--- src/rtl/oled_page_streamer.sv ---
// Page-addressed SPI OLED streamer: panel reset, ROM init, dirty-page frames, then peripheral polling.
// Latency: 2 + 16*CLKS_PER_HALF_BIT cycles per byte (address, fetch, shift); memories read one cycle after address.
// Backpressure: none; i_Start is honoured only in IDLE and dropped otherwise.
module oled_page_streamer #(
    parameter int          COLS              = 128,
    parameter int          PAGES             = 8,
    parameter int          COL_OFFSET        = 0,
    parameter int          INIT_LEN          = 26,
    parameter int          CMD_AW            = 8,
    parameter int          CLKS_PER_HALF_BIT = 4,
    parameter int          RES_CYCLES        = 16,
    parameter int          N_POLL            = 1,
    parameter logic [7:0]  POLL_CMD          = 8'h00,
    parameter int          FRAME_GAP         = 0
) (
    input  logic                              i_Clk,
    input  logic                              i_Rst_L,
    input  logic                              i_Start,
    input  logic                              i_Continuous,
    input  logic [PAGES-1:0]                  i_Dirty,
    output logic [PAGES-1:0]                  o_Dirty_Clr,
    output logic [CMD_AW-1:0]                 o_Cmd_Addr,
    input  logic [7:0]                        i_Cmd_Byte,
    output logic [$clog2(COLS*PAGES)-1:0]     o_Fb_Addr,
    input  logic [7:0]                        i_Fb_Byte,
    output logic                              o_SPI_Clk,
    output logic                              o_SPI_MOSI,
    input  logic                              i_SPI_MISO,
    output logic                              o_DC,
    output logic                              o_RES,
    output logic                              o_CS_Disp,
    output logic [N_POLL-1:0]                 o_CS_Poll,
    output logic [7:0]                        o_Poll_Data,
    output logic [$clog2(N_POLL):0]           o_Poll_Chan,
    output logic                              o_Poll_Valid,
    output logic                              o_Busy,
    output logic                              o_Frame_Done
);
    localparam int PW  = (PAGES > 1) ? $clog2(PAGES) : 1;
    localparam int HW  = $clog2(CLKS_PER_HALF_BIT + 1);
    localparam int CW  = $clog2(RES_CYCLES + FRAME_GAP + 2);
    localparam int IW  = $clog2(COLS + INIT_LEN + 4);
    localparam int FAW = $clog2(COLS * PAGES);
    localparam int CHW = $clog2(N_POLL) + 1;
    localparam logic [7:0] OFFS = 8'(COL_OFFSET);

    typedef enum logic [2:0] {S_RESET_HOLD, S_INIT, S_IDLE, S_PAGE_CMD, S_PAGE_DATA, S_POLL} state_t;
    typedef enum logic [1:0] {PH_ADDR, PH_FETCH, PH_SHIFT} phase_t;

    state_t             r_state;
    phase_t             r_phase;
    logic [CW-1:0]      r_cnt;
    logic [IW-1:0]      r_idx;
    logic [PW-1:0]      r_page;
    logic [PAGES-1:0]   r_pend;
    logic [CHW-1:0]     r_chan;
    logic [7:0]         r_shift, r_rx;
    logic [HW-1:0]      r_hcnt;
    logic [3:0]         r_half;
    logic [PAGES-1:0]   r_Dirty_Clr;
    logic [CMD_AW-1:0]  r_Cmd_Addr;
    logic [FAW-1:0]     r_Fb_Addr;
    logic               r_SPI_Clk, r_SPI_MOSI, r_DC, r_RES, r_CS_Disp;
    logic [N_POLL-1:0]  r_CS_Poll;
    logic [7:0]         r_Poll_Data;
    logic [CHW-1:0]     r_Poll_Chan;
    logic               r_Poll_Valid, r_Busy, r_Frame_Done;

    // Lowest set page in a mask; MSB flags that one was found.
    function automatic logic [PW:0] f_first(input logic [PAGES-1:0] m);
        logic [PW:0] r;
        r = '0;
        for (int i = PAGES - 1; i >= 0; i--)
            if (m[i]) r = {1'b1, PW'(i)};
        return r;
    endfunction

    logic [PAGES-1:0] w_hi;
    logic [PW:0]      w_hi_first, w_dirty_first;
    logic [7:0]       w_byte;
    logic             w_xfer, w_byte_done, w_gap_ok;

    always_comb begin
        w_hi = '0;
        for (int i = 0; i < PAGES; i++)
            if (i > int'(r_page)) w_hi[i] = r_pend[i];
        w_hi_first    = f_first(w_hi);
        w_dirty_first = f_first(i_Dirty);
        case (r_state)
            S_INIT:      w_byte = i_Cmd_Byte;
            S_PAGE_DATA: w_byte = i_Fb_Byte;
            S_PAGE_CMD: begin
                if (r_idx == IW'(0))      w_byte = 8'hB0 | 8'(r_page);
                else if (r_idx == IW'(1)) w_byte = {4'h0, OFFS[3:0]};
                else                      w_byte = {4'h1, OFFS[7:4]};
            end
            default:     w_byte = POLL_CMD;
        endcase
    end

    assign w_xfer      = (r_state == S_INIT) || (r_state == S_PAGE_CMD) ||
                         (r_state == S_PAGE_DATA) || (r_state == S_POLL);
    assign w_byte_done = (r_phase == PH_SHIFT) && (r_hcnt == HW'(CLKS_PER_HALF_BIT - 1)) && (r_half == 4'd15);
    assign w_gap_ok    = (int'(r_cnt) + 1) >= FRAME_GAP;

    always_ff @(posedge i_Clk) begin
        if (!i_Rst_L) begin
            r_state <= S_RESET_HOLD;  r_phase <= PH_ADDR;     r_cnt <= '0;
            r_idx <= '0;  r_page <= '0;  r_pend <= '0;  r_chan <= '0;
            r_shift <= '0;  r_rx <= '0;  r_hcnt <= '0;  r_half <= '0;
            r_Dirty_Clr <= '0;  r_Cmd_Addr <= '0;  r_Fb_Addr <= '0;
            r_SPI_Clk <= 1'b0;  r_SPI_MOSI <= 1'b0;  r_DC <= 1'b0;  r_RES <= 1'b0;
            r_CS_Disp <= 1'b1;  r_CS_Poll <= '1;
            r_Poll_Data <= '0;  r_Poll_Chan <= '0;  r_Poll_Valid <= 1'b0;
            r_Busy <= 1'b1;  r_Frame_Done <= 1'b0;
        end else begin
            r_Dirty_Clr  <= '0;
            r_Poll_Valid <= 1'b0;
            r_Frame_Done <= 1'b0;

            // Shared byte engine; the state case below overrides r_phase when a byte completes.
            if (w_xfer) begin
                case (r_phase)
                    PH_ADDR:  r_phase <= PH_FETCH;
                    PH_FETCH: begin
                        r_shift    <= w_byte;
                        r_SPI_MOSI <= w_byte[7];
                        r_hcnt     <= '0;
                        r_half     <= '0;
                        r_phase    <= PH_SHIFT;
                    end
                    default: begin
                        if (r_hcnt == HW'(CLKS_PER_HALF_BIT - 1)) begin
                            r_hcnt <= '0;
                            r_half <= r_half + 4'd1;
                            if (!r_half[0]) begin
                                r_SPI_Clk <= 1'b1;
                                r_rx      <= {r_rx[6:0], i_SPI_MISO};
                            end else begin
                                r_SPI_Clk  <= 1'b0;
                                r_shift    <= {r_shift[6:0], 1'b0};
                                r_SPI_MOSI <= r_shift[6];
                            end
                        end else begin
                            r_hcnt <= r_hcnt + HW'(1);
                        end
                    end
                endcase
            end

            case (r_state)
                S_RESET_HOLD: begin
                    if (r_cnt == CW'(RES_CYCLES - 1)) begin
                        r_RES <= 1'b1;
                        r_cnt <= '0;
                        if (INIT_LEN > 0) begin
                            r_state <= S_INIT;  r_CS_Disp <= 1'b0;  r_DC <= 1'b0;
                            r_idx <= '0;  r_Cmd_Addr <= '0;  r_phase <= PH_ADDR;
                        end else begin
                            r_state <= S_IDLE;  r_Busy <= 1'b0;
                        end
                    end else begin
                        r_cnt <= r_cnt + CW'(1);
                    end
                end
                S_INIT: if (w_byte_done) begin
                    r_phase <= PH_ADDR;
                    if (r_idx == IW'(INIT_LEN - 1)) begin
                        r_CS_Disp <= 1'b1;  r_state <= S_IDLE;  r_Busy <= 1'b0;  r_cnt <= '0;
                    end else begin
                        r_idx <= r_idx + IW'(1);
                        r_Cmd_Addr <= r_Cmd_Addr + CMD_AW'(1);
                    end
                end
                S_IDLE: begin
                    if (i_Start || (i_Continuous && w_gap_ok)) begin
                        r_Busy <= 1'b1;  r_pend <= i_Dirty;  r_Dirty_Clr <= i_Dirty;
                        r_phase <= PH_ADDR;  r_idx <= '0;
                        if (w_dirty_first[PW]) begin
                            r_state <= S_PAGE_CMD;  r_page <= w_dirty_first[PW-1:0];
                            r_CS_Disp <= 1'b0;  r_DC <= 1'b0;
                        end else begin
                            r_state <= S_POLL;  r_chan <= '0;  r_CS_Poll <= ~N_POLL'(1);
                        end
                    end else if (r_cnt != {CW{1'b1}}) begin
                        r_cnt <= r_cnt + CW'(1);
                    end
                end
                S_PAGE_CMD: if (w_byte_done) begin
                    r_phase <= PH_ADDR;
                    if (r_idx == IW'(2)) begin
                        r_state <= S_PAGE_DATA;  r_idx <= '0;  r_DC <= 1'b1;
                        r_Fb_Addr <= FAW'(r_page) * FAW'(COLS);
                    end else begin
                        r_idx <= r_idx + IW'(1);
                    end
                end
                S_PAGE_DATA: if (w_byte_done) begin
                    r_phase <= PH_ADDR;
                    if (r_idx == IW'(COLS - 1)) begin
                        r_idx <= '0;  r_DC <= 1'b0;
                        if (w_hi_first[PW]) begin
                            r_state <= S_PAGE_CMD;  r_page <= w_hi_first[PW-1:0];
                        end else begin
                            r_CS_Disp <= 1'b1;  r_state <= S_POLL;
                            r_chan <= '0;  r_CS_Poll <= ~N_POLL'(1);
                        end
                    end else begin
                        r_idx <= r_idx + IW'(1);
                        r_Fb_Addr <= r_Fb_Addr + FAW'(1);
                    end
                end
                S_POLL: if (w_byte_done) begin
                    r_phase <= PH_ADDR;
                    r_CS_Poll <= '1;
                    r_Poll_Data <= r_rx;  r_Poll_Chan <= r_chan;  r_Poll_Valid <= 1'b1;
                    if (r_chan == CHW'(N_POLL - 1)) begin
                        r_state <= S_IDLE;  r_Frame_Done <= 1'b1;  r_Busy <= 1'b0;  r_cnt <= '0;
                    end else begin
                        r_chan <= r_chan + CHW'(1);
                        r_CS_Poll <= ~(N_POLL'(1) << (r_chan + CHW'(1)));
                    end
                end
                default: r_state <= S_RESET_HOLD;
            endcase
        end
    end

    assign o_Dirty_Clr  = r_Dirty_Clr;
    assign o_Cmd_Addr   = r_Cmd_Addr;
    assign o_Fb_Addr    = r_Fb_Addr;
    assign o_SPI_Clk    = r_SPI_Clk;
    assign o_SPI_MOSI   = r_SPI_MOSI;
    assign o_DC         = r_DC;
    assign o_RES        = r_RES;
    assign o_CS_Disp    = r_CS_Disp;
    assign o_CS_Poll    = r_CS_Poll;
    assign o_Poll_Data  = r_Poll_Data;
    assign o_Poll_Chan  = r_Poll_Chan;
    assign o_Poll_Valid = r_Poll_Valid;
    assign o_Busy       = r_Busy;
    assign o_Frame_Done = r_Frame_Done;
endmodule

--- config.mk ---
export PLATFORM = asap7
export DESIGN_NAME = oled_page_streamer
export DESIGN_NICKNAME = d
export VERILOG_FILES = /design/src/rtl/oled_page_streamer.sv
export SDC_FILE = /design/constraint.sdc
export NUM_CORES = 1
export LEC_CHECK = 0
export ABC_AREA = 1
export ABC_CLOCK_PERIOD_IN_PS = 375
export BUFFER_PORTS_ARGS = -buffer_cell BUFx3_ASAP7_75t_R
export CORE_MARGIN = 1.2
export CORE_UTILIZATION = 59
export CORNER = TC
export DETAILED_ROUTE_END_ITERATION = 10
export PLACE_DENSITY = 0.8
export SLEW_MARGIN = 5
export SYNTH_ARGS = -nofsm -noshare
export SYNTH_HDL_FRONTEND = slang
export SYNTH_SLANG_ARGS = --single-unit
export TNS_END_PERCENT = 50
--- constraint.sdc ---
# times in ps, capacitances in fF
create_clock -name i_Clk -period 375 [get_ports i_Clk]
set_input_delay 18.75 -clock i_Clk [delete_from_list [all_inputs] [get_ports i_Clk]]
set_output_delay 18.75 -clock i_Clk [all_outputs]
set_load 2 [all_outputs]
--- asap7_excerpts/config.mk ---
# Some lines of asap7/config.mk
# A value set with ?= is a default, which the design's own settings replace.
export DONT_USE_CELLS          = *x1p*_ASAP7* *xp*_ASAP7*
export DONT_USE_CELLS          += SDF* ICG*
export MIN_ROUTING_LAYER       ?= M2
export MIN_CLK_ROUTING_LAYER   ?= M4
export MAX_ROUTING_LAYER       ?= M7
--- asap7_excerpts/tech.lef ---
# Some lines of asap7/lef/asap7_tech_1x_201209.lef
LAYER M1
  TYPE ROUTING ;
  DIRECTION VERTICAL ;
  PITCH 0.036 ;
  WIDTH 0.018 ;
END M1
LAYER M2
  TYPE ROUTING ;
  DIRECTION HORIZONTAL ;
  WIDTH 0.018 ;
  PITCH 0.045 0.036 ;
END M2
LAYER M3
  TYPE ROUTING ;
  DIRECTION VERTICAL ;
  PITCH 0.036 ;
  WIDTH 0.018 ;
END M3
LAYER M4
  TYPE ROUTING ;
  DIRECTION HORIZONTAL ;
  PITCH 0.048 ;
  WIDTH 0.024 ;
END M4
LAYER M5
  TYPE ROUTING ;
  DIRECTION VERTICAL ;
  PITCH 0.048 ;
  WIDTH 0.024 ;
END M5
LAYER M6
  TYPE ROUTING ;
  DIRECTION HORIZONTAL ;
  PITCH 0.064 ;
  WIDTH 0.032 ;
END M6
LAYER M7
  TYPE ROUTING ;
  DIRECTION VERTICAL ;
  PITCH 0.064 ;
  WIDTH 0.032 ;
  TYPE ROUTING ;
  DIRECTION VERTICAL ;
END M7
# Some lines of asap7/lef/asap7sc7p5t_28_R_1x_220121a.lef
SITE asap7sc7p5t
  CLASS CORE ;
  SIZE 0.054 BY 0.270 ;
END asap7sc7p5t
--- asap7_excerpts/setRC.tcl ---
# Some lines of asap7/setRC.tcl
# Resistance in kohm and capacitance in fF, per um of wire. Final timing uses extracted values instead.
set_layer_rc -layer M2 -resistance 4.62311E-02 -capacitance 1.84542E-01
set_layer_rc -layer M3 -resistance 3.63251E-02 -capacitance 1.53955E-01
set_layer_rc -layer M4 -resistance 2.03083E-02 -capacitance 1.89434E-01
set_layer_rc -layer M5 -resistance 1.93005E-02 -capacitance 1.71593E-01
set_layer_rc -layer M6 -resistance 1.18619E-02 -capacitance 1.76146E-01
set_layer_rc -layer M7 -resistance 1.25311E-02 -capacitance 1.47030E-01
set_wire_rc -signal -resistance 3.23151E-02 -capacitance 1.73323E-01
set_wire_rc -clock -resistance 5.13971E-02 -capacitance 1.44549E-01
--- asap7_excerpts/cells.lib ---
/* An excerpt, not the whole library; the values are those that the flow read. It holds, for a
   selection of cell families, the type with the most total area after synthesis of the first run.
   It also covers part of the worst setup path after synthesis of the first run. Some of that path's
   arcs have their delay table, in full. The other tables are samples, cut to their first index
   points. Units and nominal conditions, the same in each file, are given once. Everything else is
   left out. */
/* asap7/lib/NLDM/asap7sc7p5t_AO_RVT_TT_nldm_211120.lib.gz */
library (asap7sc7p5t_AO_RVT_TT_nldm_211120) {
  delay_model : table_lookup;
  capacitive_load_unit (1,ff);
  leakage_power_unit : "1pW";
  time_unit : "1ps";
  voltage_unit : "1V";
  input_threshold_pct_fall : 50;
  input_threshold_pct_rise : 50;
  nom_temperature : 25;
  nom_voltage : 0.7;
  output_threshold_pct_fall : 50;
  output_threshold_pct_rise : 50;
  slew_lower_threshold_pct_fall : 10;
  slew_lower_threshold_pct_rise : 10;
  slew_upper_threshold_pct_fall : 90;
  slew_upper_threshold_pct_rise : 90;
  operating_conditions (PVT_0P7V_25C) {
    process : 1;
    temperature : 25;
    voltage : 0.7;
  }
  cell (AOI21x1_ASAP7_75t_R) {
    area : 0.11664;
    leakage_power () {
      value : 126.959;
    }
    pin (Y) {
      direction : output;
      function : "(!A1 * !B) + (!A2 * !B)";
      max_capacitance : 23.04;
    }
    pin (A1) {
      direction : input;
      capacitance : 1.11252;
    }
    pin (A2) {
      direction : input;
      capacitance : 0.963289;
    }
    pin (B) {
      direction : input;
      capacitance : 1.13437;
    }
  }
}
/* asap7/lib/NLDM/asap7sc7p5t_INVBUF_RVT_TT_nldm_220122.lib.gz */
library (asap7sc7p5t_INVBUF_RVT_TT_nldm_211120) {
  lu_table_template (delay_template_7x7_x1) {
    variable_1 : input_net_transition;
    variable_2 : total_output_net_capacitance;
  }
  cell (INVx1_ASAP7_75t_R) {
    area : 0.04374;
    leakage_power () {
      value : 51.1588;
    }
    pin (Y) {
      direction : output;
      function : "!A";
      max_capacitance : 46.08;
    }
    pin (A) {
      direction : input;
      capacitance : 0.619928;
    }
  }
  cell (INVx6_ASAP7_75t_R) {
    area : 0.11664;
    pin (Y) {
      direction : output;
      function : "!A";
      max_capacitance : 368.64;
      timing () {
        related_pin : "A";
        timing_sense : negative_unate;
        timing_type : combinational;
        cell_rise (delay_template_7x7_x1) {
          index_1 ("5, 10, 20, 40, 80, 160, 320");
          index_2 ("5.76, 11.52, 23.04, 46.08, 92.16, 184.32, 368.64");
          values ( \
            "7.6711, 11.603, 19.3483, 34.7447, 65.5545, 127.194, 250.421", \
            "9.53525, 13.4342, 21.1629, 36.5832, 67.4061, 128.939, 252.184", \
            "12.6904, 17.1762, 24.9473, 40.4207, 71.2218, 132.832, 255.929", \
            "17.0422, 23.2415, 32.4555, 47.887, 78.5252, 139.948, 262.974", \
            "22.972, 31.4833, 44.2382, 62.9308, 93.7836, 155.129, 277.647", \
            "30.9407, 42.7202, 60.4771, 86.5164, 124.221, 185.92, 308.812", \
            "42.0196, 58.287, 82.8681, 118.309, 170.799, 245.667, 369.891" \
          );
        }
      }
    }
    pin (A) {
      direction : input;
      capacitance : 3.48244;
    }
  }
}
/* asap7/lib/NLDM/asap7sc7p5t_SEQ_RVT_TT_nldm_220123.lib */
library (asap7sc7p5t_SEQ_RVT_TT_nldm_220123) {
  power_lut_template (passive_power_template_7x1) {
    variable_1 : input_transition_time;
  }
  cell (DFFHQNx1_ASAP7_75t_R) {
    area : 0.2916;
    leakage_power () {
      value : 229.737;
    }
    pin (QN) {
      direction : output;
      function : "IQN";
      max_capacitance : 46.08;
    }
    pin (CLK) {
      direction : input;
      capacitance : 0.474736;
      internal_power () {
        when : "(!D * !QN)";
        fall_power (passive_power_template_7x1) {
          index_1 ("5, 10");
          values ( \
            "0.573837, 0.570405" \
          );
        }
      }
    }
    pin (D) {
      direction : input;
      capacitance : 0.558822;
    }
    ff (IQN,IQNN) {
      clocked_on : "CLK";
      next_state : "!D";
    }
  }
}
/* asap7/lib/NLDM/asap7sc7p5t_SIMPLE_RVT_TT_nldm_211120.lib.gz */
library (asap7sc7p5t_SIMPLE_RVT_TT_nldm_211120) {
  lu_table_template (delay_template_7x7_x1) {
    variable_1 : input_net_transition;
    variable_2 : total_output_net_capacitance;
  }
  power_lut_template (power_template_7x7_x1) {
    variable_1 : input_transition_time;
    variable_2 : total_output_net_capacitance;
  }
  cell (NAND2x1_ASAP7_75t_R) {
    area : 0.08748;
    leakage_power () {
      value : 91.2355;
    }
    pin (Y) {
      direction : output;
      function : "(!A) + (!B)";
      max_capacitance : 46.08;
    }
    pin (A) {
      direction : input;
      capacitance : 0.990183;
    }
    pin (B) {
      direction : input;
      capacitance : 0.990331;
    }
  }
  cell (NOR2x1_ASAP7_75t_R) {
    area : 0.08748;
    leakage_power () {
      value : 82.0628;
    }
    pin (Y) {
      direction : output;
      function : "(!A * !B)";
      max_capacitance : 46.08;
      internal_power () {
        related_pin : "B";
        rise_power (power_template_7x7_x1) {
          index_1 ("5, 10");
          index_2 ("0.72, 1.44");
          values ( \
            "0.228081, 0.232551", \
            "0.22085, 0.227728" \
          );
        }
      }
    }
    pin (A) {
      direction : input;
      capacitance : 1.00136;
    }
    pin (B) {
      direction : input;
      capacitance : 1.01718;
    }
  }
  cell (NOR2x2_ASAP7_75t_R) {
    area : 0.1458;
    pin (Y) {
      direction : output;
      function : "(!A * !B)";
      max_capacitance : 92.16;
      timing () {
        related_pin : "A";
        timing_sense : negative_unate;
        timing_type : combinational;
        cell_fall (delay_template_7x7_x1) {
          index_1 ("5, 10, 20, 40, 80, 160, 320");
          index_2 ("1.44, 2.88, 5.76, 11.52, 23.04, 46.08, 92.16");
          values ( \
            "8.76278, 11.2455, 16.0231, 25.4734, 44.2764, 81.7924, 156.787", \
            "10.4477, 12.9059, 17.7242, 27.2258, 45.9804, 83.4659, 158.431", \
            "13.5865, 16.426, 21.2654, 30.7164, 49.3939, 86.9304, 161.945", \
            "18.053, 21.9103, 27.9938, 37.7915, 56.8479, 94.0475, 168.771", \
            "24.284, 29.2631, 37.7358, 50.7992, 71.1425, 108.77, 183.167", \
            "32.8852, 39.7277, 51.1371, 69.0059, 96.1744, 137.75, 212.391", \
            "44.9719, 53.9471, 69.1675, 93.7369, 130.099, 186.405, 269.296" \
          );
        }
      }
    }
    pin (A) {
      direction : input;
      capacitance : 1.93079;
    }
    pin (B) {
      direction : input;
      capacitance : 2.05083;
    }
  }
  cell (OR3x1_ASAP7_75t_R) {
    area : 0.08748;
    pin (Y) {
      direction : output;
      function : "(A) + (B) + (C)";
      max_capacitance : 46.08;
      timing () {
        related_pin : "A";
        timing_sense : positive_unate;
        timing_type : combinational;
        cell_fall (delay_template_7x7_x1) {
          index_1 ("5, 10, 20, 40, 80, 160, 320");
          index_2 ("0.72, 1.44, 2.88, 5.76, 11.52, 23.04, 46.08");
          values ( \
            "25.7458, 29.3404, 35.2803, 45.5561, 64.7056, 102.143, 176.808", \
            "26.7856, 30.3813, 36.3023, 46.604, 65.7187, 103.179, 177.828", \
            "29.6559, 33.2429, 39.1567, 49.4658, 68.614, 106.062, 180.722", \
            "35.1281, 38.7962, 44.7739, 55.0552, 74.2353, 111.694, 186.353", \
            "43.2963, 47.0516, 53.1983, 63.8639, 83.2008, 120.714, 195.362", \
            "55.0486, 59.0514, 65.3853, 75.8466, 95.5756, 133.269, 208.129", \
            "72.1277, 76.5694, 83.3569, 94.335, 113.851, 151.605, 226.904" \
          );
        }
      }
    }
    pin (A) {
      direction : input;
      capacitance : 0.591509;
    }
    pin (B) {
      direction : input;
      capacitance : 0.553062;
    }
    pin (C) {
      direction : input;
      capacitance : 0.553348;
    }
  }
}
# Cells and area after synthesis of the first run, for the excerpt's cell types
[synth_cells_by_type]
columns = ["lib_cell", "n", "total_area_um2"]
rows = [
  ["DFFHQNx1", 93, 27.119],
  ["NOR2x1", 80, 6.998],
  ["NAND2x1", 73, 6.386],
  ["AOI21x1", 44, 5.132],
  ["INVx1", 98, 4.287],
  ["OR3x1", 11, 0.962],
  ["NOR2x2", 5, 0.729],
  ["INVx6", 1, 0.117],
  ["types not in the excerpt (34)", 256, 27.133],
  ["all cells", 661, 78.863],
]

# Slew, load and delay along the worst setup path after synthesis of the first run
# No wires, ideal clock.
[synth_path_start]
path_kind = "flip-flop to flip-flop"
launch_clock_arrival_ps = 0.0
[synth_path_arcs]
columns = ["lib_cell", "arc", "edges", "input_transition_ps", "fanout", "load_fF", "arc_delay_ps", "t_out_ps"]
rows = [
  ["DFFHQNx1", "CLK -> QN", "rise -> fall", 0.0, 4, 4.76, 65.3, 65.3],
  ["INVx2", "A -> Y", "fall -> rise", 46.9, 5, 4.43, 25.7, 91.1],
  ["AND3x2", "A -> Y", "rise -> rise", 30.2, 6, 4.41, 41.9, 133.0],
  ["INVx1", "A -> Y", "rise -> fall", 27.5, 2, 1.59, 15.6, 148.6],
  ["OR3x1", "A -> Y", "fall -> fall", 17.2, 3, 2.63, 37.3, 186.0],
  ["AND2x2", "B -> Y", "fall -> fall", 24.5, 2, 3.06, 29.3, 215.3],
  ["INVx3", "A -> Y", "fall -> rise", 15.3, 4, 4.46, 13.4, 228.7],
  ["NOR2x2", "A -> Y", "rise -> fall", 16.8, 10, 12.12, 30.6, 259.3],
  ["INVx6", "A -> Y", "fall -> rise", 46.8, 7, 7.05, 19.5, 278.8],
  ["OAI21x1", "A1 -> Y", "rise -> fall", 22.3, 1, 2.04, 15.3, 294.1],
  ["NOR2x2", "B -> Y", "fall -> rise", 22.8, 1, 0.56, 10.6, 304.7],
]
[synth_path_end]
arrival_time_ps = 304.7
t_required_ps = 354.7
slack_ps = 50.0

==> results of run 1 <==
[how the worst max path moves through the flow]
| stage | startpoint | endpoint | slack [ps] |
|---|---|---|---|
| global placement | r_state[2]$_SDFFE_PN0P_ | o_Fb_Addr[5]$_SDFFE_PN0P_ | 26 |
| global route | r_state[1]$_SDFFE_PN0P_ | o_Fb_Addr[5]$_SDFFE_PN0P_ | 5 |
| floorplan | r_state[1]$_SDFFE_PN0P_ | r_idx[6]$_SDFFE_PN0P_ | 50 |
| detailed placement | r_state[2]$_SDFFE_PN0P_ | o_Fb_Addr[5]$_SDFFE_PN0P_ | 14 |
| finish | r_state[0]$_SDFFE_PN0P_ | r_idx[5]$_SDFFE_PN0P_ | 18 |
| CTS | r_state[2]$_SDFFE_PN0P_ | o_Fb_Addr[5]$_SDFFE_PN0P_ | 10 |
[sequential cells by signal (all words and copies together), names as in the netlist, 4 cells and up]
name / flops
o_Poll_Data: 8
r_cnt: 5
r_rx: 8
r_shift: 7
r_idx: 8
o_Cmd_Addr: 8
o_Fb_Addr: 10
o_Dirty_Clr: 8
r_half: 4
r_pend: 7
[what timing repair did]
item                       4_1_cts  5_1_grt
setup buffers                    0        0
hold endpoints to repair        19        1
setup endpoints to repair        0        3
gates resized for setup          0        2
hold buffers                    25        1
[worst max-delay path, stage by stage, from the launching register on]
cell and delay [ps]:
DFFHQNx1 80, BUFx3 35, AND3x2 42, INVx1 19
OR3x1 40, AND2x2 31, INVx3 15, NOR2x2 19
BUFx3 33, NAND2x1 21, AOI21x1 13
[where the power goes]
group | leakage [nW] | internal, W | switching, W
logic | 71.2 | 0.0000140 | 0.0000154
registers | 20.4 | 0.000292 | 0.000000717
clock network | 2.81 | 0.000101 | 0.000101
total | 94.3 | 0.000407 | 0.000118
[per-layer routing]
metal / global-route usage, % / wire [µm] / vias up
M7: 0 / 0 / -
M6: 0 / 0 / 0
M5: 3.23 / 54 / 0
M4: 2.48 / 115 / 68
M3: 20.7 / 780 / 302
M2: 21.7 / 583 / 3006
M1: - / - / 2339
[cells in the mapped netlist, types with 2 or more instances]
cell,number,area (µm²)
AND2x2,22,1.92
AND2x4,3,0.437
AND3x1,23,2.01
AND4x1,3,0.306
AO21x1,51,4.46
AO21x2,2,0.204
AO221x1,3,0.437
AO22x1,3,0.394
AO32x1,3,0.350
AOI211x1,4,0.700
AOI21x1,44,5.13
AOI22x1,3,0.437
BUFx2,18,1.31
DFFHQNx1,93,27.1
INVx1,98,4.29
INVx2,4,0.233
INVx4,2,0.175
NAND2x1,73,6.39
NAND2x2,4,0.583
NAND3x1,7,1.12
NOR2x1,80,7.00
NOR2x2,5,0.729
NOR3x1,4,0.642
OA211x2,13,1.52
OA21x2,20,2.04
OAI21x1,35,4.08
OAI22x1,3,0.437
OR2x2,4,0.350
OR3x1,11,0.962
OR4x1,4,0.408
XOR2x2,8,1.28
[through the flow]
step,utilization (%),cells,cell area (µm²)
detailed placement,66.6,808,86.9
finish,69.9,849,91.1
CTS,69.8,848,91.0
global route,69.9,849,91.1
floorplan,-,661,78.9
global placement,66.6,808,86.9
[cell type report]
class	instances	area (µm²)	area share (%)
clock inverter	2	0.423	0.464
timing repair buffer	111	9.39	10.3
tap	84	2.45	2.69
clock buffer	13	1.88	2.06
multi-input combinational	438	44.8	49.2
sequential	93	27.1	29.8
tie	1	0.0437	0.0480
inverter	107	5.00	5.49
[cell families after synthesis]
logic type             Yosys count  synth area share (%)
other                            1                0.0555
buffers and inverters          129                  8.74
AND/OR/NAND/NOR                244                  29.1
flip-flops                      93                  34.4
XOR/XNOR                         9                  1.83
AO/OA/AOI/OAI                  185                  25.9
==> flow_summary.ini, run 1 <==
[clocking]
htree_levels = 3
path_clk_slew_ps = 27
cts_sinks = 93
cts_tree = built
cts_buffer_depth = 2
cts_made_buffers = 9
clock_latency_ps = 67
cts_root_buffer = BUFx4

[sta]
timing.final.ws_setup_ps = 18.2
min_period_over_period_pct = 95.1
skew_ps = 4.48
timing.setup.tns_ps = 0
worst_pin_slew_ps = 125
hold_viol = 0
rsz0062_at_grt = false
slew_headroom_pct = 60.8
fin_crit_ps = 357
finalSetupViolCount = 0
timing.hold.ws_ps = 5.79
slew_viol_final = 0
max_freq_ghz = 2.80

[finish]
layout-drive-gt1-share_pct = 28.9
fillers = 667
layout_common_cells = INVx1 (97), DFFHQNx1 (92), BUFx3 (84)
antennaDiodeCount = 0
final_common_cell = INVx1
nets = 790
area_delta_synth_final_pct = 15.6

[setup_path]
critPathArrivalTime_ps = 418
worstSetupPathType = reg -> reg
r2r-end = r_idx[5]$_SDFFE_PN0P_
start_kind = flop
reg2reg_from = r_state[0]$_SDFFE_PN0P_
crit_fanout = 9
reg2reg_depth = 10
cp-end-kind = flop
r2r_slack_ps = 18
required_ps = 436

[detailed_routing]
via_count = 5715
antenna_left = 0
drt-wirelength-per-cell_um = 1.81
drt_iter0_markers = 75
viasPerCell = 6.73
route.detailed.drc = 0
wirelength_um = 1530
dr.pass1.iters = 4

[hold_path]
hold_path_end = o_Dirty_Clr[4]$_SDFF_PN0_
holdCritPathClass = in -> reg
min-delay-start = i_Dirty[4]
hold_depth = 4

[floorplan]
core.rowCount = 42
io_pins = 73
die_h_um = 14.0
start_util_pct = 60.5
die-area_um2 = 195
dieWidth_um = 14.0
core_region_area_um2 = 130

[global_routing]
grt_pass1_wl_um = 2540
grt_max_degree = 43
grt_pass1_vias = 5508
grtUsageTotal_pct = 9.92
grt_remaining_overflow = 0

[power_and_ir_drop]
p_total_w = 0.000524
power.density_nw_per_um2 = 5750
peakVddDrop_v = 0.00282
total_leakage_power_nw = 94.3

[placement]
pre_cts_ws_ps = 14.0
hpwl_um = 1170
gp_congestion = 0.612
port_buffers = 71

[yosys]
syn_area_um2 = 78.9
synth_cells = 661
synth_fp_nets = 690
yosysSeqAreaShare_pct = 34.4
ys_warn_count = 1
synth-main-ff-cell = DFFHQNx1
synth_seq_cells = 93
syn_area_per_cell_um2 = 0.119
synthArstFlopShare_pct = 0
synth_cell_type_count = 42

[status]
outcome = complete, no violations

[run]
cap_violations = 0
Power figures use the tool's default switching activity.
==> inputs of run 2 (changes only) <==
--- a/config.mk
+++ b/config.mk
@@ -6,7 +6,7 @@
 export NUM_CORES = 1
 export LEC_CHECK = 0
 export ABC_AREA = 1
-export ABC_CLOCK_PERIOD_IN_PS = 375
+export ABC_CLOCK_PERIOD_IN_PS = 330
 export BUFFER_PORTS_ARGS = -buffer_cell BUFx3_ASAP7_75t_R
 export CORE_MARGIN = 1.2
 export CORE_UTILIZATION = 59
==> constraint.sdc (replaced) <==
# times in ps, capacitances in fF
create_clock -name i_Clk -period 330 [get_ports i_Clk]
set_input_delay 16.5 -clock i_Clk [delete_from_list [all_inputs] [get_ports i_Clk]]
set_output_delay 16.5 -clock i_Clk [all_outputs]
set_load 2 [all_outputs]
==> run 2 against run 1 <==
Cell count rose by 4.2%; highest routed layer unchanged; clock power fell by 5%; first-iteration DRC count rose by 93%; worst setup slack got worse by 9.6 ps.
==> flow_summary.ini, run 2 (same netlist as run 1, synthesis figures left out) <==
[status]
outcome = complete, no violations

[setup_path]
cpLargestDelayFamily = simple AND/OR/NAND/NOR gates
critPathBufInv = 4
slowest_delay_ps = 66
r2r_slack_ps = 9
cp-end-kind = flop
required_ps = 397
start_kind = flop
slowest_stage = DFFHQNx1
worstSetupPathType = reg -> reg
crit_fanout = 5
critPathArrivalTime_ps = 389
crit_chain = INVx2 > AND3x1 > INVx2 > NAND2x2 > OAI21x1 > BUFx3 > NAND3x1 > NOR2x1 > BUFx3 > OAI21x1 > NOR2x1

[floorplan]
die-area_um2 = 195
io_pins = 73
dieWidth_um = 14.0
core.rowCount = 42
start_util_pct = 60.5
core_region_area_um2 = 130
die_h_um = 14.0

[run]
cap_violations = 0

[sta]
max_freq_ghz = 3.11
skew_ps = 5.34
timing.final.ws_setup_ps = 8.62
finalSetupViolCount = 0
min_period_over_period_pct = 97.4
worst_pin_slew_ps = 137
fin_crit_ps = 321
slew_viol_final = 0
slew_headroom_pct = 57.3
timing.hold.ws_ps = 3.42
hold_viol = 0

[placement]
pre_cts_ws_ps = -6.49
hpwl_um = 1180
port_buffers = 71
placed_area_um2 = 88.8
gp_congestion = 0.542

[clocking]
htree_levels = 3
cts_tree = built
clock_latency_ps = 68
cts_buffer_depth = 2
cts_sinks = 93
path_clk_slew_ps = 30
cts_made_buffers = 9
cts_root_buffer = BUFx4

[detailed_routing]
viasPerCell = 6.73
dr_wl_m3_um = 780
route.detailed.drc = 0
m4WireLength_um = 133
m2Wirelength_um = 596
drt-wirelength-per-cell_um = 1.76
dr.pass1.iters = 4
wirelength_um = 1560
antenna_left = 0
via_count = 5956
drt_iter0_markers = 145

[finish]
layout_common_cells = BUFx3 (111), INVx1 (97), DFFHQNx1 (93)
largest_reg_flops = 10
layout-drive-gt1-share_pct = 32.3
nets = 825
stdcell_area_um2 = 93.7
antennaDiodeCount = 0
final_common_cell = BUFx3
area_delta_synth_final_pct = 18.8

[power_and_ir_drop]
peakVddDrop_v = 0.00297
total_leakage_power_nw = 101
power.density_nw_per_um2 = 5970

[global_routing]
grt_pass1_wl_um = 2520
grt_pass1_vias = 5558
grt_remaining_overflow = 0
grt_max_degree = 43
grtUsageTotal_pct = 9.93

[hold_path]
holdCritPathClass = in -> reg
## run 2: cell count changes in the layout (fill, tap and decap cells not counted), moves of 2 or more
| cell | change |
|---|---|
| BUFx3 | +27 |
| BUFx2 | +7 |
| INVx6 | +5 |
| BUFx10 | -2 |
| INVx3 | +2 |
| NOR2x1 | -2 |
| NOR2x2 | +2 |
## run 2: where the power goes
| part | switching, W | internal, W |
|---|---|---|
| clock | 0.000129 | 0.0000629 |
| sequential | 0.000000747 | 0.000332 |
| combinational | 0.0000181 | 0.0000166 |
| total | 0.000148 | 0.000411 |
## run 2: metrics by stage
stage                     cells  TNS (ps)  utilization (%)  total power, W
final                       885         0             71.9        0.000559
after global routing        885     -1.34             71.9        0.000572
after CTS                   877         0             71.2        0.000560
after detailed placement    830     -23.8             68.1        0.000376
after global placement      830         0             68.1        0.000376
after floorplan             661         0                -        0.000365
## run 2: path summary, 6_finish.rpt
kind                                start                   endpoint  cells after the start
hold reg to reg      r_rx[7]$_SDFFE_PN0P_       r_rx[7]$_SDFFE_PN0P_                      1
setup reg to reg  r_state[1]$_SDFFE_PN0P_    r_state[0]$_SDFFE_PN0P_                     11
hold / removal                 i_Dirty[3]  o_Dirty_Clr[3]$_SDFF_PN0_                      4
setup / recovery  r_state[1]$_SDFFE_PN0P_    r_state[0]$_SDFFE_PN0P_                     11
## run 2: layout make-up
| cell class | count | area [µm²] |
|---|---|---|
| inverter | 107 | 5.00 |
| sequential | 93 | 27.1 |
| tie | 1 | 0.0437 |
| fill | 657 | 36.7 |
| timing repair buffer | 146 | 12.4 |
| clock buffer | 9 | 0.919 |
| multi-input combinational | 438 | 45.1 |
| tap | 84 | 2.45 |
| clock inverter | 7 | 0.729 |
## run 2: repair_timing
action / 4_1_cts / 5_1_grt
setup buffers: 0 / 6
endpoints found under the setup margin: 12 / 21
gates resized for setup: 3 / 5
pin swaps: 0 / 3
hold buffers: 31 / 2
hold endpoints to repair: 20 / 2
## run 2: worst min-delay path, cell delays in order
cell	delay, ps
BUFx2	15
BUFx3	19
BUFx2	19
AND3x1	17
## run 2: routing by layer
metal / track usage (%) / share of wire (%)
M7: 0 / 0
M6: 0 / 0
M5: 3.10 / 3.0
M4: 2.34 / 8.5
M3: 20.5 / 50
M2: 22.3 / 38
==> inputs of run 3 (changes only) <==
--- a/config.mk
+++ b/config.mk
@@ -6,12 +6,12 @@
 export NUM_CORES = 1
 export LEC_CHECK = 0
 export ABC_AREA = 1
-export ABC_CLOCK_PERIOD_IN_PS = 330
 export BUFFER_PORTS_ARGS = -buffer_cell BUFx3_ASAP7_75t_R
 export CORE_MARGIN = 1.2
 export CORE_UTILIZATION = 59
 export CORNER = TC
 export DETAILED_ROUTE_END_ITERATION = 10
+export MAX_ROUTING_LAYER = M5
 export PLACE_DENSITY = 0.8
 export SLEW_MARGIN = 5
 export SYNTH_ARGS = -nofsm -noshare
==> run 3 against run 2 <==
Sequential share of layout area is 0.28 points lower; clock-buffer cell count grew 4; worst hold slack lost 1.2 ps; sequential power about the same; die area unchanged; combinational power shrank 1%; critical endpoint unchanged; power grew 17%; first-iteration DRC count is 46% lower; register-to-register slack worse by 4 ps.
==> flow_summary.ini, run 3 (same netlist as run 1, synthesis figures left out) <==
[detailed_routing]
antenna_left = 0
wirelength_um = 1570
dr_wl_m3_um = 786
route.detailed.drc = 0
drt-wirelength-per-cell_um = 1.78
m4WireLength_um = 135
dr.pass1.iters = 4
viasPerCell = 6.73
drt_iter0_markers = 79
via_count = 5937
m2Wirelength_um = 593
top_layer = M5

[sta]
timing.final.ws_setup_ps = 4.57
fin_crit_ps = 325
slew_viol_final = 0
rsz0062_at_grt = true
min_period_over_period_pct = 98.6
timing.setup.tns_ps = 0
hold_viol = 0
max_freq_ghz = 3.07
slew_headroom_pct = 60.4
finalSetupViolCount = 0
worst_pin_slew_ps = 127
skew_ps = 5.56

[setup_path]
cp-end-kind = flop
critPathArrivalTime_ps = 379
required_ps = 383
r2r-end = r_state[0]$_SDFFE_PN0P_
reg2reg_depth = 10
r2r_slack_ps = 5
start_kind = flop
reg2reg_from = r_state[2]$_SDFFE_PN0P_
crit_fanout = 4
worstSetupPathType = reg -> reg

[floorplan]
die_h_um = 14.0
io_pins = 73
dieWidth_um = 14.0
die-area_um2 = 195
core.rowCount = 42
start_util_pct = 60.5
core_region_area_um2 = 130

[global_routing]
grt_pass1_wl_um = 2560
grt_max_degree = 43
grt_remaining_overflow = 0
grtUsageTotal_pct = 13.0
grt_pass1_vias = 5569

[placement]
dp.cells = 830
pre_cts_ws_ps = -5.92
gp_congestion = 0.616
hpwl_um = 1190
port_buffers = 71
placed_area_um2 = 88.8

[clocking]
cts_made_buffers = 9
clock_latency_ps = 68
cts_tree = built
cts_root_buffer = BUFx4
path_clk_slew_ps = 31
cts_sinks = 93
cts_buffer_depth = 2
htree_levels = 3

[finish]
layout_common_cells = BUFx3 (108), INVx1 (97), DFFHQNx1 (92)
antennaDiodeCount = 0
final_cells = 882
area_delta_synth_final_pct = 20.1
nets = 822
fillers = 655
stdcell_area_um2 = 94.7
layout-drive-gt1-share_pct = 32.1
final_common_cell = BUFx3
largest_reg_flops = 10

[power_and_ir_drop]
peakVddDrop_v = 0.00422
power.density_nw_per_um2 = 6900
total_leakage_power_nw = 102

[status]
outcome = complete, no violations

[hold_path]
hold_depth = 4
min-delay-start = i_Dirty[6]
hold_path_end = o_Dirty_Clr[6]$_SDFF_PN0_
holdCritPathClass = in -> reg

[run]
cap_violations = 0
run 3: cell count changes in the layout (fill, tap and decap cells not counted), moves of 2 or more:
cell | previous run | this run
BUFx24 | 0 | 3
BUFx3 | 111 | 108
INVx3 | 3 | 1
INVx6 | 6 | 2
run 3: power breakdown:
part	internal (W)	switching (W)	total (W)
clock	0.000159	0.000127	0.000287
combinational	0.0000163	0.0000179	0.0000343
sequential	0.000332	0.000000764	0.000332
run 3: per-stage QoR:
| stage | total power (W) | util [%] | hold slack (ps) |
|---|---|---|---|
| 6_report | 0.000653 | 72.6 | 2.19 |
| 5_1_grt | 0.000667 | 72.6 | 0.542 |
| 4_1_cts | 0.000655 | 72.3 | 0.172 |
| 3_5_place_dp | 0.000376 | 68.1 | 39.6 |
| 3_3_place_gp | 0.000376 | 68.1 | 39.0 |
| 2_1_floorplan | 0.000365 | - | 19.1 |
run 3: worst max path at each step:
stage,start,to,depth (start not counted)
2_1_floorplan,r_state[1]$_SDFFE_PN0P_,r_idx[6]$_SDFFE_PN0P_,10
3_3_place_gp,r_state[2]$_SDFFE_PN0P_,r_cnt[0]$_SDFFE_PN0P_,9
3_5_place_dp,r_state[2]$_SDFFE_PN0P_,r_cnt[1]$_SDFFE_PN0P_,9
4_1_cts,r_state[2]$_SDFFE_PN0P_,r_state[0]$_SDFFE_PN0P_,10
5_1_grt,r_half[1]$_SDFFE_PN0P_,r_state[0]$_SDFFE_PN0P_,9
6_report,r_state[2]$_SDFFE_PN0P_,r_state[0]$_SDFFE_PN0P_,10
run 3: area by class of cell:
| cell class | instances | area [µm²] | share of cell area (%) |
|---|---|---|---|
| clock inverters | 3 | 0.583 | 0.616 |
| inverters | 107 | 5.00 | 5.28 |
| multi-input cells | 438 | 44.9 | 47.5 |
| tie cells | 1 | 0.0437 | 0.0462 |
| flip-flops and latches | 93 | 27.1 | 28.7 |
| clock buffers | 13 | 2.43 | 2.57 |
| repair buffers | 143 | 12.1 | 12.8 |
| well taps | 84 | 2.45 | 2.59 |
run 3: repair_timing:
action	4_1_cts	5_1_grt
setup buffers	0	3
hold buffers	32	1
pin swaps	0	1
endpoints found under the hold margin	20	1
resized for setup	2	4
setup endpoints to repair	11	24
run 3: routing by layer:
layer  global-route usage [%]  up-vias
M5                       3.40        0
M3                       20.6      293
M6                          -        0
M2                       22.3     3185
M4                       2.18       55
M7                          -        -
M1                          -     2404
run 3: worst max-delay path: stages (launching register included):
cell,delay (ps)
DFFHQNx2,78
INVx5,15
AND3x2,42
INVx4,12
NAND2x2,15
OAI21x1,22
BUFx3,29
NAND3x1,25
NOR2x1,32
AND2x2,30
NOR2x1,10
